## src/rtl/rv32i_pkg.sv

```systemverilog
// Shared RV32I definitions used by the fetch and decode stages:
// NOP encoding, fetch FSM states, default reset vector and base opcodes.
package rv32i_pkg;

  localparam logic [31:0] NOP_INSTR        = 32'h0000_0013;
  localparam logic [31:0] DEFAULT_RESET_PC = 32'h0000_0000;

  typedef enum logic [1:0] {
    FETCH_REQ  = 2'd0,
    FETCH_BUF  = 2'd1,
    FETCH_DROP = 2'd2
  } fetch_state_e;

  localparam logic [6:0] OPC_LUI      = 7'b0110111;
  localparam logic [6:0] OPC_AUIPC    = 7'b0010111;
  localparam logic [6:0] OPC_JAL      = 7'b1101111;
  localparam logic [6:0] OPC_JALR     = 7'b1100111;
  localparam logic [6:0] OPC_BRANCH   = 7'b1100011;
  localparam logic [6:0] OPC_LOAD     = 7'b0000011;
  localparam logic [6:0] OPC_STORE    = 7'b0100011;
  localparam logic [6:0] OPC_OP_IMM   = 7'b0010011;
  localparam logic [6:0] OPC_OP       = 7'b0110011;
  localparam logic [6:0] OPC_MISC_MEM = 7'b0001111;
  localparam logic [6:0] OPC_SYSTEM   = 7'b1110011;

  function automatic logic [31:0] align_word(input logic [31:0] addr);
    return {addr[31:2], 2'b00};
  endfunction

endpackage

```

## src/rtl/fetch_stage.sv

```systemverilog
// Instruction fetch stage: one outstanding memory request, a one-entry skid
// buffer for responses that arrive while decode stalls, and the IF/ID register.
module fetch_stage
  import rv32i_pkg::*;
#(
  parameter logic [31:0] RESET_PC = DEFAULT_RESET_PC
) (
  input  logic        clk,
  input  logic        rst,
  input  logic        stall_i,
  input  logic        flush_i,
  input  logic [31:0] redirect_pc_i,
  output logic        imem_req_o,
  output logic [31:0] imem_addr_o,
  input  logic [31:0] imem_rdata_i,
  input  logic        imem_valid_i,
  output logic        if_id_valid_o,
  output logic [31:0] if_id_instr_o,
  output logic [31:0] if_id_pc_o,
  output logic [31:0] if_id_pc4_o,
  output logic [6:0]  opcode_o,
  output logic [2:0]  funct3_o,
  output logic [6:0]  funct7_o,
  output logic [4:0]  rs1_o,
  output logic [4:0]  rs2_o,
  output logic [4:0]  rd_o
);

  localparam logic [1:0] ST_REQ  = FETCH_REQ;
  localparam logic [1:0] ST_BUF  = FETCH_BUF;
  localparam logic [1:0] ST_DROP = FETCH_DROP;

  logic [1:0]  r_state;
  logic [31:0] r_pc;
  logic [31:0] r_dropAddr;
  logic        r_bufValid;
  logic [31:0] r_bufInstr;
  logic [31:0] r_bufPc;
  logic        r_ifValid;
  logic [31:0] r_ifInstr;
  logic [31:0] r_ifPc;

  logic        w_accept;
  logic [31:0] w_target;
  logic        w_unused;

  assign imem_req_o  = (r_state != ST_BUF);
  assign imem_addr_o = (r_state == ST_DROP) ? r_dropAddr : r_pc;
  assign w_accept    = imem_req_o && imem_valid_i;
  assign w_target    = align_word(redirect_pc_i);
  assign w_unused    = ^redirect_pc_i[1:0];

  // Flush outranks stall and any response; a request that is still in flight
  // when flushed keeps its address in DROP so the memory sees a stable request.
  always_ff @(posedge clk or posedge rst) begin
    if (rst) begin
      r_state    <= ST_REQ;
      r_pc       <= RESET_PC;
      r_dropAddr <= 32'h0;
      r_bufValid <= 1'b0;
      r_bufInstr <= 32'h0;
      r_bufPc    <= 32'h0;
      r_ifValid  <= 1'b0;
      r_ifInstr  <= NOP_INSTR;
      r_ifPc     <= 32'h0;
    end else if (flush_i) begin
      r_ifValid  <= 1'b0;
      r_ifInstr  <= NOP_INSTR;
      r_pc       <= w_target;
      r_bufValid <= 1'b0;
      case (r_state)
        ST_REQ: begin
          if (!w_accept) begin
            r_dropAddr <= r_pc;
            r_state    <= ST_DROP;
          end
        end
        ST_BUF:  r_state <= ST_REQ;
        ST_DROP: if (w_accept) r_state <= ST_REQ;
        default: r_state <= ST_REQ;
      endcase
    end else begin
      case (r_state)
        ST_REQ: begin
          if (w_accept) begin
            r_pc <= r_pc + 32'd4;
            if (stall_i) begin
              r_bufValid <= 1'b1;
              r_bufInstr <= imem_rdata_i;
              r_bufPc    <= r_pc;
              r_state    <= ST_BUF;
            end else begin
              r_ifValid <= 1'b1;
              r_ifInstr <= imem_rdata_i;
              r_ifPc    <= r_pc;
            end
          end else if (!stall_i) begin
            r_ifValid <= 1'b0;
            r_ifInstr <= NOP_INSTR;
          end
        end
        ST_BUF: begin
          if (!stall_i) begin
            r_ifValid  <= 1'b1;
            r_ifInstr  <= r_bufInstr;
            r_ifPc     <= r_bufPc;
            r_bufValid <= 1'b0;
            r_state    <= ST_REQ;
          end
        end
        ST_DROP: begin
          if (w_accept) r_state <= ST_REQ;
          if (!stall_i) begin
            r_ifValid <= 1'b0;
            r_ifInstr <= NOP_INSTR;
          end
        end
        default: r_state <= ST_REQ;
      endcase
    end
  end

  assign if_id_valid_o = r_ifValid;
  assign if_id_instr_o = r_ifInstr;
  assign if_id_pc_o    = r_ifPc;
  assign if_id_pc4_o   = r_ifPc + 32'd4;

  assign opcode_o = r_ifInstr[6:0];
  assign rd_o     = r_ifInstr[11:7];
  assign funct3_o = r_ifInstr[14:12];
  assign rs1_o    = r_ifInstr[19:15];
  assign rs2_o    = r_ifInstr[24:20];
  assign funct7_o = r_ifInstr[31:25];

endmodule
```

## config.mk

```make
export PLATFORM = ihp-sg13g2
export DESIGN_NAME = fetch_stage
export DESIGN_NICKNAME = d
export VERILOG_FILES = /design/src/rtl/rv32i_pkg.sv /design/src/rtl/fetch_stage.sv
export SDC_FILE = /design/constraint.sdc
export NUM_CORES = 1
export LEC_CHECK = 0
export BUFFER_PORTS_ARGS = -buffer_cell sg13g2_buf_2
export CORE_UTILIZATION = 35
export CTS_BUF_LIST = sg13g2_buf_4 sg13g2_buf_8
export CTS_CLUSTER_DIAMETER = 50
export CTS_CLUSTER_SIZE = 8
export DETAILED_ROUTE_END_ITERATION = 7
export GPL_ROUTABILITY_DRIVEN = 1
export GPL_TIMING_DRIVEN = 0
export PLACE_DENSITY_LB_ADDON = 0.25
export SETUP_SLACK_MARGIN = 0.05
export SYNTH_ARGS = -nofsm -noshare
export SYNTH_HDL_FRONTEND = slang
export SYNTH_SLANG_ARGS = --single-unit
```

## constraint.sdc

```tcl
create_clock -name clk -period 4.3 [get_ports clk]
set_input_delay 0.215 -clock clk [delete_from_list [all_inputs] [get_ports clk]]
set_output_delay 0.215 -clock clk [all_outputs]
set_load 0.05 [all_outputs]
```

== After elaboration in Yosys (flattened, before gate mapping) ==
Cells that the tools add are included.

* Multiplexer cells: 27
* $add $sub $neg: 2
* Equality and inequality tests: 11
* Reductions and logical operators: 12
* Bitwise gates (word level): 2

{| class="wikitable"
|+ Operator list
! kind !! count
|-
| 32-bit 2-to-1 mux || 12
|-
| 32-bit one-hot mux with 3 select lines || 1
|-
| 32-bit by 3-bit adder with 32-bit output (second input constant) || 2
|-
| 32-bit one-hot mux with 2 select lines || 1
|-
| 2-bit 2-to-1 mux || 6
|-
| 3-bit inequality test (second input constant) || 4
|-
| 4-bit AND reduction || 2
|-
| 2-bit inequality test (second input constant) || 3
|-
| 2-bit one-hot mux with 3 select lines || 1
|-
| 3-bit AND reduction || 2
|-
| 2-bit nonzero test || 3
|-
| 5-bit AND reduction || 1
|-
| 1-bit 2-to-1 mux || 4
|-
| 4-bit inequality test (second input constant) || 1
|-
| 2-bit one-hot mux with 2 select lines || 1
|-
| 4-bit nonzero test || 1
|-
| 1-bit one-hot mux with 3 select lines || 1
|-
| 2-bit by 1-bit equality test with 1-bit output (second input constant) || 1
|-
| 2-bit equality test (second input constant) || 1
|-
| 2-bit logical NOT || 1
|-
| 2-bit by 1-bit inequality test with 1-bit output (second input constant) || 1
|-
| 1-bit inverter || 2
|-
| 2-bit AND reduction || 1
|-
| 1-bit logical AND || 1
|}

* Input port bits: 69
* Output and inout bits: 162
* Register bits: 195
* Logic and storage cells: 62

== Logic depth before layout (Yosys ltp) ==
Gate-level depths: netlist (run 1).

* Depth in word-level cells: 5
* Mapped depth: 9
* Depth with buffers taken out: 5

== Worst setup path after synthesis (run 1) ==
OpenSTA, ideal clock, no wires.

* Kind: reg-to-output
* Start: register r_ifPc[3] (netlist: if_id_pc_o[3])
* End: output if_id_pc4_o[31]
* Data required time: 4.085 ns
* Arrival: 1.609 ns
* Buffers on the path: 1
* Path slack: 2.476 ns
* Cell stages (with the launch flop): 7
* Cell sequence: dfrbpq_1 > and4_1 > buf_1 > nand4_1 > nor4_2 > nand4_1 > xnor2_1

* Cells in the longest elaborated chain, start to end: 1

{| class="wikitable"
|+ Ends and longest elaborated chain
! element !! RTL line !! RTL
|-
| from (decl) || fetch_stage.sv:41 || <nowiki>logic [31:0] r_ifPc;</nowiki>
|-
| from (signal assigned) || fetch_stage.sv:95 || <nowiki>r_ifPc <= r_pc;</nowiki>
|-
| from (signal assigned) || fetch_stage.sv:106 || <nowiki>r_ifPc <= r_bufPc;</nowiki>
|-
| 32-bit by 3-bit adder with 32-bit output || fetch_stage.sv:126 || <nowiki>assign if_id_pc4_o = r_ifPc + 32'd4;</nowiki>
|-
| to (decl) || fetch_stage.sv:20 || <nowiki>output logic [31:0] if_id_pc4_o,</nowiki>
|}

No other way between the ends.

== Worst setup path after layout (run 1) ==
Ends and elaborated chain as after synthesis.

==> results of run 1 <==
[tightest hold or removal path, stage by stage]
cell and delay [ns]:
buf_2 0.06, nand2_1 0.04, o21ai_1 0.04
[worst max path at each step]
| stage | from | to | depth (start not counted) |
|---|---|---|---|
| floorplan | rst | if_id_instr_o[0] | 1 |
| global placement | rst | if_id_pc_o[10] | 2 |
| detailed placement | if_id_pc_o[3] | if_id_pc4_o[31] | 7 |
| CTS | if_id_pc_o[3] | if_id_pc4_o[31] | 7 |
| global route | if_id_pc_o[3] | if_id_pc4_o[31] | 7 |
| finish | if_id_pc_o[3] | if_id_pc4_o[31] | 7 |
[cells by family (layout without fill, tap and decap cells)]
kind of cell              count (synthesis)  in the layout  synth area share [%]
muxes                                   124            124                  13.4
other                                     1              6                0.0431
and+or+nand+nor                         228            228                  12.0
buffers and inverters                   141            498                  6.46
xor gates and xnor gates                 56             56                  4.83
AOI/OAI and AO/OA                       156            156                  8.87
DFF                                     187            187                  54.4
[metrics by stage]
step	area [um^2]	power, mW	setup WS (ns)	hold slack [ns]	cells
global route	20700	5.55	1.63	0.0389	1255
CTS	20700	5.39	1.77	0.0495	1255
detailed placement	19500	4.04	2.12	0.280	1201
finish	20700	5.37	1.92	0.0741	1255
global placement	18900	4.04	-0.807	0.272	1119
floorplan	16900	3.69	0.704	0.262	898
[final cells by class]
type | count | area [um^2]
plain buffers | 125 | 1000
clock inverters | 5 | 27.2
clock buffers | 49 | 1160
flip-flops and latches | 187 | 9160
repair buffers | 303 | 2600
fillers | 2901 | 26500
inverters | 16 | 88.9
multi-input cells | 564 | 6580
tie cells | 6 | 43.5
[cell usage after synthesis]
| library cell | instances | area (um^2) |
|---|---|---|
| a21o_1 | 3 | 38.1 |
| a21oi_1 | 55 | 499 |
| a221oi_1 | 2 | 29.0 |
| a22oi_1 | 32 | 347 |
| and2_1 | 30 | 272 |
| and3_1 | 3 | 38.1 |
| and4_1 | 14 | 203 |
| buf_1 | 97 | 704 |
| buf_2 | 22 | 200 |
| buf_4 | 5 | 72.6 |
| buf_8 | 1 | 23.6 |
| dfrbpq_1 | 187 | 9160 |
| inv_1 | 15 | 81.6 |
| inv_2 | 1 | 7.26 |
| mux2_1 | 124 | 2250 |
| nand2_1 | 83 | 602 |
| nand2b_1 | 3 | 27.2 |
| nand3_1 | 23 | 209 |
| nand3b_1 | 3 | 38.1 |
| nand4_1 | 14 | 152 |
| nor2_1 | 36 | 261 |
| nor2b_1 | 6 | 54.4 |
| nor3_1 | 4 | 36.3 |
| nor3_2 | 1 | 16.3 |
| nor4_1 | 1 | 10.9 |
| nor4_2 | 2 | 43.5 |
| o21ai_1 | 64 | 581 |
| or2_1 | 2 | 18.1 |
| or4_1 | 3 | 43.5 |
| tielo | 1 | 7.26 |
| xnor2_1 | 29 | 421 |
| xor2_1 | 27 | 392 |
[power breakdown]
group	internal [mW]	total, mW	switching [mW]
clock	0.838	1.35	0.514
sequential	2.77	2.92	0.151
combinational	0.394	1.09	0.699
[per-layer routing]
layer   wire length, um  GRT usage, %  up-vias
Metal1                -             -     3895
Metal2            22800          20.9     3501
Metal3            18900          13.8       75
Metal4              544        0.0669        2
Metal5               21             0        -
[sequential cells by signal, indices dropped and copies added, names as in the netlist]
register / count
r_state: 2
r_dropAddr: 30
r_bufPc: 30
r_bufInstr: 32
r_pc: 30
if_id_instr_o: 32
if_id_pc_o: 30
if_id_valid_o: 1
[placed cells by master, fill, tap and decap left out]
cell type / count
and2_1: 30
buf_8: 50
dfrbpq_1: 187
nand3_1: 23
a22oi_1: 32
tielo: 6
nor2b_1: 6
a21o_1: 3
mux2_1: 124
or2_1: 2
and3_1: 3
nor2_1: 36
nand2_1: 83
nand4_1: 14
buf_2: 243
xnor2_1: 29
or4_1: 3
buf_4: 5
inv_2: 1
xor2_1: 27
nand2b_1: 3
nor3_1: 4
a221oi_1: 2
buf_1: 179
and4_1: 14
nor3_2: 1
nand3b_1: 3
nor4_2: 2
inv_1: 20
a21oi_1: 55
nor4_1: 1
o21ai_1: 64
==> flow_metrics.env, run 1 <==
export IMPL_violations="max-fanout violations"
export IMPL_layout_drive_gt1_share_pct=24.1
export IMPL_cts_hold_buffers=0
export IMPL_status="finished, violations left"
export IMPL_die_area_um2=64700
export IMPL_routed_via_density=5.95
export IMPL_ant_nets=0
export IMPL_io_pins=231
export IMPL_clkTransAtPathRegs_ns=0.03
export IMPL_max_cap_violations=0
export IMPL_synth_area_um2=16800
export IMPL_total_leakage_power_nw=1770
export IMPL_r2r_end="r_pc[28]"
export IMPL_clockBufferDepth=3
export IMPL_rows=57
export IMPL_slowest_stage="nor4_2"
export IMPL_diodes=0
export IMPL_area_growth_syn_to_layout_pct=22.7
export IMPL_die_w_um=254
export IMPL_grt_use_total_pct=8.50
export IMPL_drt_iter0_drc=307
export IMPL_vias=7473
export IMPL_avgSynthCellArea_um2=18.9
export IMPL_worst_slew_pin_transition_ns=0.407
export IMPL_grt_max_degree=17
export IMPL_min_period_ns=2.38
export IMPL_drv_slew=0
export IMPL_worstPathCellList="and4_1 > buf_1 > nand4_1 > nor4_2 > nand4_1 > xnor2_1 > buf_2"
export IMPL_drc=0
export IMPL_rsz0062_at_grt="no"
export IMPL_drt_pass1_iterations=4
export IMPL_end_kind="output port"
export IMPL_start_util_pct=35.7
export IMPL_gr_total_overflow=0
export IMPL_yosys_register_bits=187
export IMPL_relSlewSlack_pct=83.8
export IMPL_rr_startpoint="r_pc[2]"
export IMPL_cp_start_kind="register"
export IMPL_r2r_setup_slack_ns=2.41
export IMPL_root_buffer="buf_8"
export IMPL_period_share_pct=55.4
export IMPL_whs_endpoint="r_pc[6]"
export IMPL_fmax_mhz=420
export IMPL_clock_sinks=187
export IMPL_cts_repair_resized=0
export IMPL_crit_family="simple AND/OR/NAND/NOR gates"
export IMPL_grt_pass1_vias=7942
export IMPL_finClkSkew_ns=0.00470
export IMPL_hold_depth=3
export IMPL_grt_pass1_wl_mm=61.8
export IMPL_cp_max_fo=6
export IMPL_ys_seq_area_share_pct=54.4
export IMPL_h_tree_depth=5
export IMPL_cp_arrival_ns=2.17
export IMPL_port_buffers=221
export IMPL_slowest_delay_ns=0.42
export IMPL_synth_cells=893
export IMPL_routed_wl_mm=42.3
export IMPL_cts_buffers=49
export IMPL_core_um2=47200
export IMPL_fin_nets=1321
export IMPL_antenna_found_initial=0
export IMPL_yosys_warnings=1
export IMPL_p_per_area_nw_per_um2=260
export IMPL_num_tap_cells=0
export IMPL_max_vdd_ir_drop_mv=3.04
export IMPL_die_h_um=254
export IMPL_gp_congestion=0.517
export IMPL_min_from="redirect_pc_i[6]"
export IMPL_worstSetupPathType="register to output port"
export IMPL_hpwl_mm=33.7
export IMPL_setup_tns_final_ns=0
export IMPL_cp_buffers_inverters=2
export IMPL_cpMostUsedCell="nand4_1"
export IMPL_r2r_worst_path_cells=9
export IMPL_finish_utilization_pct=43.8
export IMPL_clk_latency_ns=0.30
export IMPL_drv_fanout=1
export IMPL_worstHoldPathType="primary input to register"
export IMPL_cts_tree="built"
export IMPL_cts_setup_buffers=0
export IMPL_setup_viol=0
export IMPL_post_drt_wl_per_cell_um=33.7
export IMPL_yosysUniqueCellTypes=32
export IMPL_cp_required_ns=4.09
export IMPL_final_hold_viol_count=0
(Power assumes the default switching activity.)
==> inputs of run 2 (changes only) <==
==> constraint.sdc (replaced) <==
create_clock -name clk -period 1.9 [get_ports clk]
set_input_delay 0.095 -clock clk [delete_from_list [all_inputs] [get_ports clk]]
set_output_delay 0.095 -clock clk [all_outputs]
set_load 0.05 [all_outputs]
==> flow_metrics.env, run 2 (synthesis gave the netlist of run 1 again) <==
export IMPL_die_area_um2=64700
export IMPL_r2r_setup_slack_ns=0.16
export IMPL_final_area_um2=22000
export IMPL_num_tap_cells=0
export IMPL_period_share_pct=92.8
export IMPL_die_h_um=254
export IMPL_drt_iter0_drc=426
export IMPL_final_hold_viol_count=0
export IMPL_crit_family="simple AND/OR/NAND/NOR gates"
export IMPL_status="finished, violations left"
export IMPL_clockBufferDepth=3
export IMPL_cpMostUsedCell="buf_8"
export IMPL_start_util_pct=35.7
export IMPL_relSlewSlack_pct=88.2
export IMPL_max_vdd_ir_drop_mv=8.02
export IMPL_drv_slew=0
export IMPL_cts_tree="built"
export IMPL_layout_drive_gt1_share_pct=25.4
export IMPL_diodes=0
export IMPL_worstPathCellList="buf_8 > and4_1 > buf_8 > nand4_1 > nor4_2 > buf_8 > nand4_1 > xnor2_1 > buf_8"
export IMPL_grt_pass1_vias=8285
export IMPL_vias=7875
export IMPL_r2r_end="r_pc[28]"
export IMPL_worstHoldPathType="primary input to register"
export IMPL_r2r_worst_path_cells=11
export IMPL_cp_arrival_ns=1.67
export IMPL_cp_buffers_inverters=4
export IMPL_wl_metal4_um=574
export IMPL_totalPowerFinal_mw=12.3
export IMPL_wl_metal2_mm=24.0
export IMPL_worstSetupPathType="register to output port"
export IMPL_ant_nets=0
export IMPL_cts_buffers=49
export IMPL_antenna_found_initial=0
export IMPL_finClkSkew_ns=0.00978
export IMPL_routed_via_density=5.90
export IMPL_rr_startpoint="r_state[1]"
export IMPL_clk_latency_ns=0.31
export IMPL_io_pins=231
export IMPL_min_period_ns=1.76
export IMPL_drc=0
export IMPL_routed_wl_mm=43.9
export IMPL_setup_viol=0
export IMPL_place_area_um2=19500
export IMPL_fin_nets=1400
export IMPL_cp_depth=9
export IMPL_cp_required_ns=1.80
export IMPL_drv_fanout=1
export IMPL_p_per_area_nw_per_um2=559
export IMPL_fmax_mhz=567
export IMPL_violations="max-fanout violations"
export IMPL_layout_common_cells="buf_2, dfrbpq_1, buf_1, mux2_1, nand2_1"
export IMPL_gr_total_overflow=0
export IMPL_drt_pass1_iterations=4
export IMPL_slowest_stage="dfrbpq_2"
export IMPL_port_buffers=221
export IMPL_final_common_cell="buf_2"
export IMPL_worst_slew_pin_transition_ns=0.295
export IMPL_rsz0062_at_grt="yes"
export IMPL_grt_use_total_pct=8.83
export IMPL_core_um2=47200
export IMPL_grt_max_degree=17
export IMPL_h_tree_depth=5
export IMPL_whs_endpoint="r_state[1]"
export IMPL_slowest_delay_ns=0.21
export IMPL_end_kind="output port"
export IMPL_gp_congestion=0.513
export IMPL_area_growth_syn_to_layout_pct=30.7
export IMPL_min_from="imem_valid_i"
export IMPL_max_cap_violations=0
export IMPL_fillers=2795
export IMPL_die_w_um=254
export IMPL_total_leakage_power_nw=1720
export IMPL_rows=57
export IMPL_clock_sinks=187
export IMPL_routed_wl_metal3_mm=19.4
export IMPL_root_buffer="buf_8"
export IMPL_cp_start_kind="register"
export IMPL_grt_pass1_wl_mm=64.9
export IMPL_cp_max_fo=6
export IMPL_post_drt_wl_per_cell_um=32.9
export IMPL_clkTransAtPathRegs_ns=0.03
export IMPL_hpwl_mm=34.0
export IMPL_hold_depth=3
[run 2: changes by cell type in the layout (fill, tap and decap cells not counted), sizes merged]
cell / before / now
buf: 477 / 493
dlygate4sd3: 0 / 63
[run 2: per-layer routing]
layer	vias up	global-route usage (%)	part of all wire, %
Metal4	0	0	1.3
Metal5	-	0	0
Metal1	4065	-	-
Metal3	104	13.9	44
Metal2	3706	22.2	55
[run 2: worst max-delay path by stage]
stage              startpoint           endpoint  slack, ns
2_1_floorplan   if_id_pc_o[3]    if_id_pc4_o[31]       0.20
3_3_place_gp    if_id_pc_o[3]    if_id_pc4_o[31]       0.05
3_5_place_dp       r_state[1]  if_id_instr_o[26]      -0.03
4_1_cts        if_id_pc_o[18]    if_id_pc4_o[31]       0.02
5_1_grt         if_id_pc_o[2]    if_id_pc4_o[31]     -0.004
6_report       if_id_pc_o[18]    if_id_pc4_o[31]       0.14
[run 2: stage by stage]
step	hold slack [ns]	cells	util (%)	setup TNS (ns)	setup WS, ns
after floorplan	0.182	898	-	0	0.196
after global placement	0.261	1119	40.1	0	0.0499
after detailed placement	0.266	1201	41.3	-0.202	-0.0297
after CTS	0.00205	1324	46.3	0	0.0215
after global routing	0.0164	1334	46.7	-0.00371	-0.00371
final	0.0305	1334	46.7	0	0.136
[run 2: worst register-to-register path, stage delays in order, from the launching register on]
cell	delay [ns]
dfrbpq_1	0.17
buf_4	0.08
buf_1	0.13
nand2b_1	0.19
nor4_2	0.16
buf_2	0.14
buf_8	0.09
buf_1	0.20
nand4_1	0.14
buf_2	0.11
or4_1	0.15
nand3_1	0.04
[run 2: cell type report]
| cell class | instances | area (um^2) | share of cell area, % |
|---|---|---|---|
| Buffer | 124 | 1050 | 4.75 |
| Sequential cell | 187 | 9180 | 41.7 |
| Tie cell | 6 | 43.5 | 0.198 |
| Clock buffer | 49 | 1160 | 5.25 |
| Inverter | 16 | 98.0 | 0.445 |
| Clock inverter | 5 | 27.2 | 0.124 |
| Timing Repair Buffer | 383 | 3880 | 17.6 |
| Multi-Input combinational cell | 564 | 6590 | 29.9 |
[run 2: report_power, final]
group          internal, mW  switching, mW
clock                  1.90           1.16
sequential             6.28          0.335
combinational          1.02           1.63
[run 2: timing repair]
item                                    CTS  global route
hold buffers                             63             0
pin swaps                                 5             6
endpoints found under the hold margin    93             0
setup buffers                             6            11
endpoints found under the setup margin   99            90
gates cloned                              0             0
gates resized for setup                  16            30
==> inputs of run 3 (changes only) <==
--- a/config.mk
+++ b/config.mk
@@ -5,7 +5,7 @@
 export SDC_FILE = /design/constraint.sdc
 export NUM_CORES = 1
 export LEC_CHECK = 0
-export BUFFER_PORTS_ARGS = -buffer_cell sg13g2_buf_2
+export BUFFER_PORTS_ARGS = -buffer_cell sg13g2_buf_4
 export CORE_UTILIZATION = 35
 export CTS_BUF_LIST = sg13g2_buf_4 sg13g2_buf_8
 export CTS_CLUSTER_DIAMETER = 50
==> flow_metrics.env, run 3 (synthesis gave the netlist of run 1 again) <==
export IMPL_start_util_pct=35.7
export IMPL_clkTransAtPathRegs_ns=0.03
export IMPL_relSlewSlack_pct=88.3
export IMPL_ant_nets=0
export IMPL_violations="max-fanout violations"
export IMPL_drv_slew=0
export IMPL_antenna_found_initial=0
export IMPL_clock_sinks=187
export IMPL_core_um2=47200
export IMPL_cp_arrival_ns=1.66
export IMPL_p_per_area_nw_per_um2=540
export IMPL_final_hold_viol_count=0
export IMPL_worstHoldPathType="register to register"
export IMPL_cp_start_kind="register"
export IMPL_fin_cells=1340
export IMPL_wl_metal4_um=575
export IMPL_clk_latency_ns=0.31
export IMPL_gp_congestion=0.512
export IMPL_worst_slew_pin_transition_ns=0.294
export IMPL_die_w_um=254
export IMPL_die_area_um2=64700
export IMPL_root_buffer="buf_8"
export IMPL_layout_drive_gt1_share_pct=25.3
export IMPL_routed_via_density=5.78
export IMPL_status="finished, violations left"
export IMPL_cp_required_ns=1.80
export IMPL_diodes=0
export IMPL_grt_pass1_wl_mm=64.3
export IMPL_drt_pass1_iterations=4
export IMPL_hpwl_mm=34.2
export IMPL_rsz0062_at_grt="yes"
export IMPL_max_vdd_ir_drop_mv=10.8
export IMPL_io_pins=231
export IMPL_routed_wl_metal3_mm=19.1
export IMPL_end_kind="output port"
export IMPL_routed_wl_mm=43.4
export IMPL_grt_use_total_pct=8.78
export IMPL_final_common_cell="buf_4"
export IMPL_grt_max_degree=17
export IMPL_post_drt_wl_per_cell_um=32.4
export IMPL_h_tree_depth=5
export IMPL_drc=0
export IMPL_port_buffers=221
export IMPL_cp_max_fo=5
export IMPL_period_share_pct=92.3
export IMPL_wl_metal2_mm=23.7
export IMPL_clockBufferDepth=3
export IMPL_hold_depth=2
export IMPL_min_period_ns=1.75
export IMPL_cts_buffers=49
export IMPL_worstSetupPathType="register to output port"
export IMPL_die_h_um=254
export IMPL_fin_nets=1406
export IMPL_rows=57
export IMPL_setup_viol=0
export IMPL_r2r_worst_path_cells=11
export IMPL_layout_common_cells="buf_4, dfrbpq_1, buf_1, mux2_1, nand2_1"
export IMPL_totalPowerFinal_mw=12.6
export IMPL_num_tap_cells=0
export IMPL_fmax_mhz=570
export IMPL_cts_tree="built"
export IMPL_grt_pass1_vias=8443
export IMPL_drv_fanout=1
export IMPL_finClkSkew_ns=0.00551
export IMPL_area_growth_syn_to_layout_pct=38.1
export IMPL_total_leakage_power_nw=1670
export IMPL_vias=7748
export IMPL_gr_total_overflow=0
export IMPL_dpl_cell_count=1202
export IMPL_drt_iter0_drc=322
export IMPL_max_cap_violations=0
export IMPL_setup_tns_final_ns=0
run 3: worst paths after layout:
| path | startpoint | to | slack (ns) |
|---|---|---|---|
| worst min-delay path | r_dropAddr[30] | r_dropAddr[30] | 0.28 |
| min in group asynchronous | rst | r_bufPc[7] | 0.41 |
| worst min register to register | r_dropAddr[30] | r_dropAddr[30] | 0.28 |
| max in group asynchronous | rst | r_bufPc[10] | 0.66 |
| worst max register to register | r_pc[2] | r_pc[28] | 0.17 |
| worst max-delay path | if_id_pc_o[2] | if_id_pc4_o[31] | 0.15 |
run 3: cell type report:
class / instances / area [um^2]
fillers: 2710 / 23900
clock buffers: 49 / 1160
flip-flops and latches: 187 / 9180
multi-input cells: 564 / 6590
tie cells: 6 / 43.5
repair buffers: 389 / 5120
clock inverters: 5 / 27.2
inverters: 16 / 98.0
plain buffers: 124 / 1040
run 3: metrics by stage:
step	cell area, um^2	util (%)	setup slack (ns)	hold WS [ns]
CTS	23100	48.9	0.0543	0.288
finish	23300	49.3	0.147	0.284
global route	23300	49.3	0.0147	0.307
floorplan	16900	-	0.196	0.182
global placement	20100	42.6	0.0468	0.261
detailed placement	20700	43.9	-0.0544	0.260
run 3: worst max-delay path, stage by stage, from the launching register on:
cell and delay, ns:
dfrbpq_2 0.19, and4_1 0.18, buf_8 0.09, nand4_1 0.11
buf_4 0.11, nor4_2 0.11, buf_2 0.15, nand4_1 0.15
xnor2_1 0.15, buf_8 0.11
run 3: repair_timing:
item                                    4_1_cts  5_1_grt
endpoints found under the setup margin       83      111
pin swaps                                     7        9
resized for setup                            15       28
hold endpoints to repair                     93        0
setup buffers                                 8       12
hold buffers                                 65        0
run 3: layer usage:
metal	track usage, %	vias up	part of all wire (%)
Metal1	-	4070	-
Metal2	21.9	3600	55
Metal3	14.0	78	44
Metal4	0	0	1.3
Metal5	0	-	0
run 3: power breakdown:
group,total [mW],switching (mW),internal [mW]
logic,2.90,1.65,1.26
clock network,3.04,1.14,1.90
registers,6.61,0.335,6.28
